[config.mk]
export PLATFORM = ihp-sg13g2
export DESIGN_NAME = uart_alici_fifo
export DESIGN_NICKNAME = d
export VERILOG_FILES = /design/src/rtl/uart_alici_fifo.sv
export SDC_FILE = /design/constraint.sdc
export NUM_CORES = 1
export LEC_CHECK = 0
export ABC_CLOCK_PERIOD_IN_PS = 1400
export BUFFER_PORTS_ARGS = -buffer_cell sg13g2_buf_2
export CAP_MARGIN = 20
export CORE_MARGIN = 20
export CORE_UTILIZATION = 50
export DETAILED_ROUTE_END_ITERATION = 10
export GPL_ROUTABILITY_DRIVEN = 0
export PLACE_DENSITY = 0.71
export SLEW_MARGIN = 20
export SYNTH_ARGS = -nofsm -noshare
export SYNTH_HDL_FRONTEND = slang
export SYNTH_SLANG_ARGS = --single-unit
export TNS_END_PERCENT = 20
[constraint.sdc]
create_clock -name clk_i -period 1.4 [get_ports clk_i]
set_input_delay 0.14 -clock clk_i [delete_from_list [all_inputs] [get_ports clk_i]]
set_output_delay 0.14 -clock clk_i [all_outputs]
set_load 0.01 [all_outputs]
[src/rtl/uart_alici_fifo.sv]
`default_nettype none
// ============================================================================
// Module      : uart_alici_fifo
// Description : Receive-side byte buffer for a UART receiver. Captures each
//               byte flagged by the receiver's valid pulse into a first-word-
//               fall-through FIFO. Presents bytes over a ready/valid handshake
//               with occupancy, sticky overflow and threshold interrupt.
// Ports       : clk_i, rstn_i          - clock, async active-low reset
//               veri_i, veri_gecerli_i - incoming byte and its valid pulse
//               veri_o, veri_gecerli_o - head byte (0 when empty) and valid
//               veri_hazir_i           - consumer accepts head byte
//               bos_o, dolu_o          - empty / full
//               doluluk_o              - stored byte count 0..DERINLIK
//               esik_i, kesme_o        - interrupt threshold (0 = off), irq
//               tasma_o                - sticky overflow flag
//               tasma_temizle_i        - clears the overflow flag
// Revision    : 1.0 - initial release
// ============================================================================
module uart_alici_fifo #(
    parameter int DERINLIK = 8,
    parameter int VERI_BIT = 8
) (
    input  logic                        clk_i,
    input  logic                        rstn_i,
    input  logic [VERI_BIT-1:0]         veri_i,
    input  logic                        veri_gecerli_i,
    output logic [VERI_BIT-1:0]         veri_o,
    output logic                        veri_gecerli_o,
    input  logic                        veri_hazir_i,
    output logic                        bos_o,
    output logic                        dolu_o,
    output logic [$clog2(DERINLIK):0]   doluluk_o,
    input  logic [$clog2(DERINLIK):0]   esik_i,
    output logic                        kesme_o,
    output logic                        tasma_o,
    input  logic                        tasma_temizle_i
);

    localparam int c_ADR_W = $clog2(DERINLIK);
    localparam int c_CNT_W = c_ADR_W + 1;

    logic [VERI_BIT-1:0] r_mem [DERINLIK];
    logic [c_CNT_W-1:0]  r_wr_ptr;
    logic [c_CNT_W-1:0]  r_rd_ptr;
    logic [c_CNT_W-1:0]  r_doluluk;
    logic                r_tasma;

    logic w_bos;
    logic w_dolu;
    logic w_push;
    logic w_pop;
    logic w_tasma;

    // Full/empty come from the count so pointer equality is never ambiguous.
    assign w_bos   = (r_doluluk == '0);
    assign w_dolu  = (r_doluluk == c_CNT_W'(DERINLIK));
    assign w_pop   = !w_bos && veri_hazir_i;
    // A simultaneous pop frees a slot, so a full FIFO still accepts the byte.
    assign w_push  = veri_gecerli_i && (!w_dolu || w_pop);
    assign w_tasma = veri_gecerli_i && w_dolu && !w_pop;

    always_ff @(posedge clk_i or negedge rstn_i) begin
        if (!rstn_i) begin
            for (int i = 0; i < DERINLIK; i++) begin
                r_mem[i] <= '0;
            end
        end else if (w_push) begin
            r_mem[r_wr_ptr[c_ADR_W-1:0]] <= veri_i;
        end
    end

    always_ff @(posedge clk_i or negedge rstn_i) begin
        if (!rstn_i) begin
            r_wr_ptr  <= '0;
            r_rd_ptr  <= '0;
            r_doluluk <= '0;
        end else begin
            if (w_push) begin
                r_wr_ptr <= r_wr_ptr + c_CNT_W'(1);
            end
            if (w_pop) begin
                r_rd_ptr <= r_rd_ptr + c_CNT_W'(1);
            end
            if (w_push && !w_pop) begin
                r_doluluk <= r_doluluk + c_CNT_W'(1);
            end else if (w_pop && !w_push) begin
                r_doluluk <= r_doluluk - c_CNT_W'(1);
            end
        end
    end

    // Set has priority over clear so a fresh overflow is never lost.
    always_ff @(posedge clk_i or negedge rstn_i) begin
        if (!rstn_i) begin
            r_tasma <= 1'b0;
        end else if (w_tasma) begin
            r_tasma <= 1'b1;
        end else if (tasma_temizle_i) begin
            r_tasma <= 1'b0;
        end
    end

    assign veri_o         = w_bos ? '0 : r_mem[r_rd_ptr[c_ADR_W-1:0]];
    assign veri_gecerli_o = !w_bos;
    assign bos_o          = w_bos;
    assign dolu_o         = w_dolu;
    assign doluluk_o      = r_doluluk;
    assign kesme_o        = (esik_i != '0) && (r_doluluk >= esik_i);
    assign tasma_o        = r_tasma;

endmodule
`default_nettype wire
## Word level (Yosys, flattened, before mapping)

Cells that the tools add are included.

| word-level totals | value |
|---|---|
| output and inout bits | 17 |
| flip-flop bits (word level) | 77 |
| input bits | 17 |
| memories | 0 |
| latch bits | 0 |
| bits in writable memories | 0 |
| logic and storage cells | 51 |
| bits in read-only memories | 0 |

| operators by class | value |
|---|---|
| divide/modulo/power cells | 0 |
| $lt $le $gt $ge | 4 |
| shift-type cells | 0 |
| mux-type cells | 11 |
| $add $sub $neg | 4 |
| reductions and logical operators | 17 |
| multiply operators | 0 |
| bitwise logic cells | 2 |
| equality and inequality tests | 1 |

Operators with widths:

| kind | count |
|---|---|
| 64-bit bitwise mux | 1 |
| 8-bit 2-to-1 mux | 4 |
| 8-bit binary-select mux with 3-bit select | 1 |
| 8-bit demux with 3-bit select | 1 |
| 4-bit by 1-bit adder with 4-bit output (second input constant) | 3 |
| 4-bit greater-or-equal comparator (second input constant) | 2 |
| 1-bit logical AND | 8 |
| 4-bit 2-to-1 mux | 2 |
| 3-bit NOT with 4-bit output | 2 |
| 4-bit equality test (second input constant) | 1 |
| 4-bit greater-or-equal comparator | 1 |
| 1-bit zero test | 4 |
| 4-bit zero test | 1 |
| 4-bit by 1-bit less-than comparator with 1-bit output (second input constant) | 1 |
| 2-bit nonzero test | 2 |
| 4-bit nonzero test | 1 |
| 4-bit by 1-bit subtractor with 4-bit output (second input constant) | 1 |
| 1-bit 2-to-1 mux | 2 |
| 1-bit logical OR | 1 |

## Logic depth before layout (Yosys ltp)

Gate-level depths: netlist of run 1.

| logic depth | value |
|---|---|
| depth after elaboration | 9 |
| gate-level depth with buffers | 7 |
| mapped depth without buffers | 4 |

## Least setup slack after synthesis of run 1

OpenSTA, ideal clock, no wires.

| timing path | value |
|---|---|
| kind | flip-flop to flip-flop |
| start point | register r_doluluk[0], in the netlist doluluk_o[0] |
| end point | register r_mem[32] in the netlist's numbering |
| slack | 0.258 ns |
| cell stages (with the launch flop) | 7 |
| clock period less this slack | 1.142 ns |
| setup time | 0.122 ns |
| required time | 1.278 ns |
| data arrival time | 1.020 ns |
| buffers on the path | 2 |
| cell sequence | dfrbpq_1 buf_8 nor3_2 a21o_1 buf_4 nor3_2 mux2_1 |

| on the way | value |
|---|---|
| cells in the longest elaborated chain, start to end | 5 |
| elaborated cells on any way between the ends | 7 |
| those cells by class | eq/ne (1); reduce/logical (6) |

Ends and longest elaborated chain:

| item | line | RTL |
|---|---|---|
| start: declaration | 45 | `logic [c_CNT_W-1:0] r_doluluk;` |
| start signal: assignment | 85 | `r_doluluk <= r_doluluk + c_CNT_W'(1);` |
| start signal: assignment | 87 | `r_doluluk <= r_doluluk - c_CNT_W'(1);` |
| 4-bit zero test | 55 | `assign w_bos = (r_doluluk == '0);` |
| 1-bit zero test | 57 | `assign w_pop = !w_bos && veri_hazir_i;` |
| 1-bit logical AND | 57 |  |
| 1-bit logical OR (*) | 59 | `assign w_push = veri_gecerli_i && (!w_dolu \|\| w_pop);` |
| 1-bit logical AND (*) | 59 |  |
| end signal: indexed assignment | 68 | `r_mem[r_wr_ptr[c_ADR_W-1:0]] <= veri_i;` |
| end: declaration | 42 | `logic [VERI_BIT-1:0] r_mem [DERINLIK];` |

Mark *: on every way between the ends. The rest lies on a longest branch, timed or not.
A chain may end at the register's enable or synchronous reset.

## Final worst setup path of run 1

| timing path | value |
|---|---|
| start point | register r_rd_ptr[0] |
| end point | output veri_o[7] |

| on the way | value |
|---|---|
| cells in the longest elaborated chain, start to end | 5 |

Ends and longest elaborated chain:

| item | line | RTL |
|---|---|---|
| start: declaration | 44 | `logic [c_CNT_W-1:0] r_rd_ptr;` |
| start signal: assignment | 82 | `r_rd_ptr <= r_rd_ptr + c_CNT_W'(1);` |
| 3-bit NOT with 4-bit output (not written as such) | 103 | `assign veri_o = w_bos ? '0 : r_mem[r_rd_ptr[c_ADR_W-1:0]];` |
| 8-bit binary-select mux with 3-bit select | 103 |  |
| 8-bit 2-to-1 mux (not written as such) (2 in series) | 103 |  |
| 8-bit 2-to-1 mux | 103 |  |
| end: declaration | 27 | `output logic [VERI_BIT-1:0] veri_o,` |

Every way passes these cells. The select of a mux whose other input is x is not followed.

==> impl_metrics.ini, run 1 <==
[status]
outcome = finished with violations
violations = fanout limit

[clock_tree]
htreeDepth = 4
clock_sinks = 75
cts_buffers = 17
cts_buffer_depth = 2
path_clk_slew_ns = 0.03
cts-root-buf = buf_4
cts_tree = built
clock_latency_ns = 0.33

[job]
maxCapViolCount = 0

[layout]
nNetsFinal = 366
multi_input_area_sq_mm = 0.002669
regArea_sq_mm = 0.003678
drive_above_1_share = 0.2216
antenna_cells = 0
nFillCells = 591
fin_area_sq_mm = 0.007602
area_delta_synth_final_pct = 15.36
utilization = 0.6071

[logic_synthesis]
synth_nets = 285
syn_inst = 268
ys_warn_count = 1
synthesis.area_sq_mm = 0.006590
yosysUniqueCellTypes = 29
ys_ff_latch = 75
ys_seq_area_frac = 0.5576
syn_avg_cell_area_sq_um = 24.59

[global_route]
grt_pass1_wl_um = 17470
grt_max_degree = 17
antenna_found_initial = 0
overflow = 0
grt_pass1_vias = 2625
gr-usage-all-layers = 0.06564

[setup_path]
cp.required_ns = 1.26
critical_path_class = reg -> out
startpoint = r_rd_ptr[0]
r2r-end = r_mem[52]
critPathCaptureType = output pin
r2r-start = doluluk_o[3]
crit_chain = buf_8 > mux4_1 > a22oi_1 > inv_1 > buf_2
worstPathArrival_ns = 1.22
critPathMaxFanout = 8
worstRegToRegCells = 4
cp-start-kind = flop
r2r_slack_ns = 0.13
critical_path.max_stage_delay_ns = 0.26
slowest_stage = dfrbpq_1

[detailed_routing]
drc = 0
ant_nets = 0
drt_first_pass_iters = 4
dr_wl_metal4_um = 244
totalWireLength_um = 11090
wl_per_cell_um = 31.51
routed-via-count = 2344
wl_metal3_um = 4860
avgViaCountPerCell = 6.659
first_iter_violations = 129
routedLengthmetal2_um = 5973

[die]
taps = 0
die_h_um = 154.8
fp.coreArea_sq_mm = 0.01252
io_pins = 34
die_width_um = 154.8
rows = 29
start_util = 0.5262
die_area_sq_mm = 0.02396

[power_and_ir_drop]
power_leakage_nw = 366.3
power.density_mw_per_mm2 = 1192
ir_drop_v = 0.01054

[timing]
fmax_mhz = 737.9
finalCriticalPeriod_ns = 1.355
setup_violations = 0
finalHoldViolCount = 0
skew_ns = 0.001725
slew_headroom = 0.7116
fin_crit_sh = 0.9680
rsz0062_at_grt = true
tightest_slew_ns = 0.7230
setup_ws_ns = 0.04484
drv_fanout = 1
tns_ns = 0
drv_slew = 0

[place]
place_ws_ns = 0.08554
hpwl_um = 7755
io_buffers = 33
dpl_cell_area_sq_mm = 0.007031

[hold_path]
holdPathEnd = tasma_o
hp-start = tasma_temizle_i
worstHoldPathCells = 4
hold_path.class = in -> reg
[per-stage QoR]
step | cells | power, W | hold WS, ns
2_1_floorplan | 268 | 0.006723 | 0.2370
3_3_place_gp | 325 | 0.007459 | 0.2807
3_5_place_dp | 325 | 0.007507 | 0.2894
4_1_cts | 352 | 0.009058 | 0.03697
5_1_grt | 352 | 0.009502 | 0.02982
6_report | 352 | 0.009063 | 0.04084
[worst max-delay path by stage]
stage | to | slack [ns] | cells past startpoint
finish | veri_o[7] | 0.04 | 5
global route | veri_o[2] | -0.08 | 7
CTS | veri_o[7] | -0.008 | 5
detailed placement | r_mem[52] | 0.09 | 5
global placement | r_mem[53] | 0.12 | 5
floorplan | r_mem[32] | 0.26 | 6
[power breakdown]
group | internal, W | switching (W)
Clock | 0.000870 | 0.000558
Combinational | 0.00176 | 0.00113
Sequential | 0.00435 | 0.000397
[cell usage in the layout (no fill, tap or decap), types with 4 or more instances in the layout]
master    synthesis  final
buf_2             5     42
buf_8             2     19
inv_1            17     22
nor3_2            4      4
nand2_1           4      4
a22oi_1          11     11
nand2b_1          8      8
o21ai_1           5      5
dfrbpq_1         75     73
buf_1             7     26
nor2b_1           8      7
xnor2_1           5      5
mux2_1           67     67
buf_4             2      7
nor2_1            8      7
mux4_1           16     16
[metal layers]
metal   part of all wire  global-route usage  vias up
Metal5            0.0012                   0        -
Metal3              0.44              0.1056       46
Metal1                 -                   -     1219
Metal2              0.54              0.1639     1075
Metal4             0.022                   0        4
[state kept, by name, indices dropped and copies added (netlist names)]
signal and cells:
doluluk_o 4, r_mem 64, r_rd_ptr 3, tasma_o 1
r_wr_ptr 3
[critical path: cells and delay by family (launching register included)]
| kind | cells | cell delay, ns |
|---|---|---|
| mux | 1 | 0.24 |
| buf+inv | 3 | 0.28 |
| compound gates | 1 | 0.10 |
| flops | 1 | 0.26 |
[kinds of logic after synthesis]
family,count (synthesis),share of synthesized area
multiplexers,83,0.2770
flip-flops,75,0.5576
AND/OR/NAND/NOR,48,0.07379
buffers and inverters,33,0.04020
AO/OA/AOI/OAI,23,0.03821
XOR/XNOR,6,0.01322
[cell usage after synthesis]
| library cell | count | area share |
|---|---|---|
| a21o_1 | 2 | 0.0039 |
| a21oi_1 | 2 | 0.0028 |
| a221oi_1 | 3 | 0.0066 |
| a22oi_1 | 11 | 0.018 |
| and3_1 | 1 | 0.0019 |
| buf_1 | 7 | 0.0077 |
| buf_2 | 5 | 0.0069 |
| buf_4 | 2 | 0.0044 |
| buf_8 | 2 | 0.0072 |
| dfrbpq_1 | 75 | 0.56 |
| inv_1 | 17 | 0.014 |
| mux2_1 | 67 | 0.18 |
| mux4_1 | 16 | 0.093 |
| nand2_1 | 4 | 0.0044 |
| nand2b_1 | 8 | 0.011 |
| nand3_1 | 3 | 0.0041 |
| nand3b_1 | 1 | 0.0019 |
| nand4_1 | 2 | 0.0033 |
| nor2_1 | 8 | 0.0088 |
| nor2b_1 | 8 | 0.011 |
| nor3_1 | 2 | 0.0028 |
| nor3_2 | 4 | 0.0099 |
| nor4_1 | 3 | 0.0050 |
| nor4_2 | 1 | 0.0033 |
| o21ai_1 | 5 | 0.0069 |
| or3_1 | 1 | 0.0019 |
| or4_1 | 2 | 0.0044 |
| xnor2_1 | 5 | 0.011 |
| xor2_1 | 1 | 0.0022 |
[final cells by class]
class | instances | area share
Timing Repair Buffer | 78 | 0.09785
Inverter | 17 | 0.01217
Clock inverter | 5 | 0.003580
Multi-Input combinational cell | 160 | 0.3511
Sequential cell | 75 | 0.4838
Clock buffer | 17 | 0.05155
[what timing repair did]
action,CTS,global route
endpoints found under the hold margin,1,0
hold buffers,1,0
pin swaps,2,4
endpoints found under the setup margin,9,14
gates resized for setup,9,7
setup buffers,4,0
No activity file was read; power rests on OpenSTA's default activity.
==> run 2, diff against run 1 <==
--- a/config.mk
+++ b/config.mk
@@ -5,14 +5,14 @@
 export SDC_FILE = /design/constraint.sdc
 export NUM_CORES = 1
 export LEC_CHECK = 0
-export ABC_CLOCK_PERIOD_IN_PS = 1400
+export ABC_CLOCK_PERIOD_IN_PS = 1100
 export BUFFER_PORTS_ARGS = -buffer_cell sg13g2_buf_2
 export CAP_MARGIN = 20
 export CORE_MARGIN = 20
-export CORE_UTILIZATION = 50
+export CORE_UTILIZATION = 35
 export DETAILED_ROUTE_END_ITERATION = 10
 export GPL_ROUTABILITY_DRIVEN = 0
-export PLACE_DENSITY = 0.71
+export PLACE_DENSITY_LB_ADDON = 0.3
 export SLEW_MARGIN = 20
 export SYNTH_ARGS = -nofsm -noshare
 export SYNTH_HDL_FRONTEND = slang
==> constraint.sdc (replaced) <==
create_clock -name clk_i -period 1.1 [get_ports clk_i]
set_input_delay 0.11 -clock clk_i [delete_from_list [all_inputs] [get_ports clk_i]]
set_output_delay 0.11 -clock clk_i [all_outputs]
set_load 0.01 [all_outputs]
==> run 2 against run 1 <==
- the run ends with fanout limit, setup timing unresolved
- sequential share of layout area shrank 2.0 points
- final cell count rose by 5.7%
- largest power group unchanged
- largest cell class unchanged
- utilization fell by 17 points
- clock skew rose by 0.0025 ns
==> impl_metrics.ini, run 2 (synthesis gave the netlist of run 1 again) <==
[global_route]
gr-usage-all-layers = 0.05346
grt_pass1_wl_um = 18480
antenna_found_initial = 0
grt_max_degree = 17
metal3_usage = 0.08443
metal2_usage = 0.1345
overflow = 0
metal4_usage = 0.0008743
grt-busiest-layer = Metal2
grt_pass1_vias = 2647

[die]
die_width_um = 177.2
rows = 35
io_pins = 34
fp.coreArea_sq_mm = 0.01810
start_util = 0.3641
die_h_um = 177.2
die_area_sq_mm = 0.03141
taps = 0

[setup_path]
critPathMaxFanout = 5
critical_path_class = reg -> out
cp-start-kind = flop
cp.required_ns = 0.99
critPathCaptureType = output pin
worstPathArrival_ns = 1.17

[clock_tree]
cts-root-buf = buf_4
cts_buffer_depth = 2
clock_latency_ns = 0.33
cts_tree = built
cts_buffers = 17
htreeDepth = 4
clock_sinks = 75
path_clk_slew_ns = 0.03

[detailed_routing]
avgViaCountPerCell = 6.403
first_iter_violations = 85
ant_nets = 0
drt_first_pass_iters = 4
routed-via-count = 2382
totalWireLength_um = 11740
wl_per_cell_um = 31.56
drc = 0

[power_and_ir_drop]
p_sw_w = 0.002781
swShare = 0.2325
ir_drop_v = 0.02199
power.share.sequential = 0.505
internal_power_w = 0.009179
power.density_mw_per_mm2 = 1506
power_leakage_nw = 691.9
pwr-share-clk = 0.164
pwr-share-comb = 0.331

[timing]
setup_ws_ns = -0.1821
drv_fanout = 1
fmax_mhz = 780.0
finalHoldViolCount = 0
setup_violations = 10
finalCriticalPeriod_ns = 1.282
rsz0062_at_grt = true
tightest_slew_ns = 0.2315
slew_headroom = 0.9077
skew_ns = 0.004186
drv_slew = 0
hold-worst-slack_ns = 0.02373
fin_crit_sh = 1.166

[place]
hpwl_um = 8240
io_buffers = 33
place_inst = 330

[layout]
area_delta_synth_final_pct = 20.51
largest_register_ff_count = 64
mostFrequentLayoutCells = 70 x dfrbpq_1, 67 x mux2_1, 51 x buf_2
nNetsFinal = 376
drive_above_1_share = 0.2688
regMostFlops = r_mem
fin_cells = 372
final_common_cell = dfrbpq_1
antenna_cells = 0
utilization = 0.4388

[status]
violations = fanout limit, setup timing
outcome = finished with violations

[hold_path]
hold_path.class = in -> async

[job]
maxCapViolCount = 0
run 2: cell count changes in the layout (fill, tap and decap cells not counted), sizes merged:
cell,previous run,this run
dlygate4sd3,1,2
buf,94,113
run 2: timing repair:
item                                    in CTS  in global routing
hold buffers                                 2                  0
hold endpoints to repair                     2                  0
pin swaps                                   11                  8
resized for setup                           16                 11
cloned                                       0                  0
setup buffers                                6                  2
endpoints found under the setup margin      12                 43
run 2: worst paths after layout:
path                              startpoint           to  slack, ns  depth (start not counted)
worst max-delay path             r_rd_ptr[0]    veri_o[4]      -0.18                          5
worst min-delay path                  rstn_i    r_mem[23]       0.02                          1
worst max register to register  doluluk_o[2]    r_mem[26]       0.03                          6
worst min register to register   r_rd_ptr[2]  r_rd_ptr[2]       0.30                          1
max in group asynchronous             rstn_i    r_mem[46]       0.67                          3
min in group clk_i                 veri_i[2]    r_mem[18]       0.03                          2
run 2: final cells by class:
type                    instances  area [sq um]
clock buffers                  27         464.5
clock inverters                 5         27.22
fillers                      1046         10160
inverters                      17         97.98
multi-input cells             160          2667
flip-flops and latches         75          3683
repair buffers                 88          1002
run 2: metal layers:
metal,vias up,wire length [um]
Metal2,1105,6470
Metal3,26,5130
Metal1,1251,-
Metal4,0,141
Metal5,-,0
run 2: stage by stage:
step / instance area [sq um] / worst slack, ns / power, W / setup TNS, ns
6_report: 7942 / -0.1821 / 0.01196 / -1.293
5_1_grt: 7942 / -0.2626 / 0.01254 / -2.369
2_1_floorplan: 6595 / 0.004819 / 0.008567 / 0
4_1_cts: 7885 / -0.2005 / 0.01196 / -1.572
3_3_place_gp: 7247 / 0.05041 / 0.009761 / 0
3_5_place_dp: 7247 / 0.05306 / 0.009810 / 0
run 2: critical path, stage by stage (launching register included):
cell	delay, ns
dfrbpq_2	0.23
buf_8	0.11
mux4_1	0.23
a22oi_1	0.12
inv_1	0.06
buf_2	0.09
run 2: power groups by stage:
| stage | logic, W | registers [W] | clock network (W) |
|---|---|---|---|
| 3_3_place_gp | 0.00369 | 0.00607 | 0 |
| 3_5_place_dp | 0.00373 | 0.00608 | 0 |
| 6_report | 0.00396 | 0.00604 | 0.00196 |
| 2_1_floorplan | 0.00266 | 0.00591 | 0 |
| 5_1_grt | 0.00429 | 0.00615 | 0.00210 |
| 4_1_cts | 0.00391 | 0.00605 | 0.00200 |
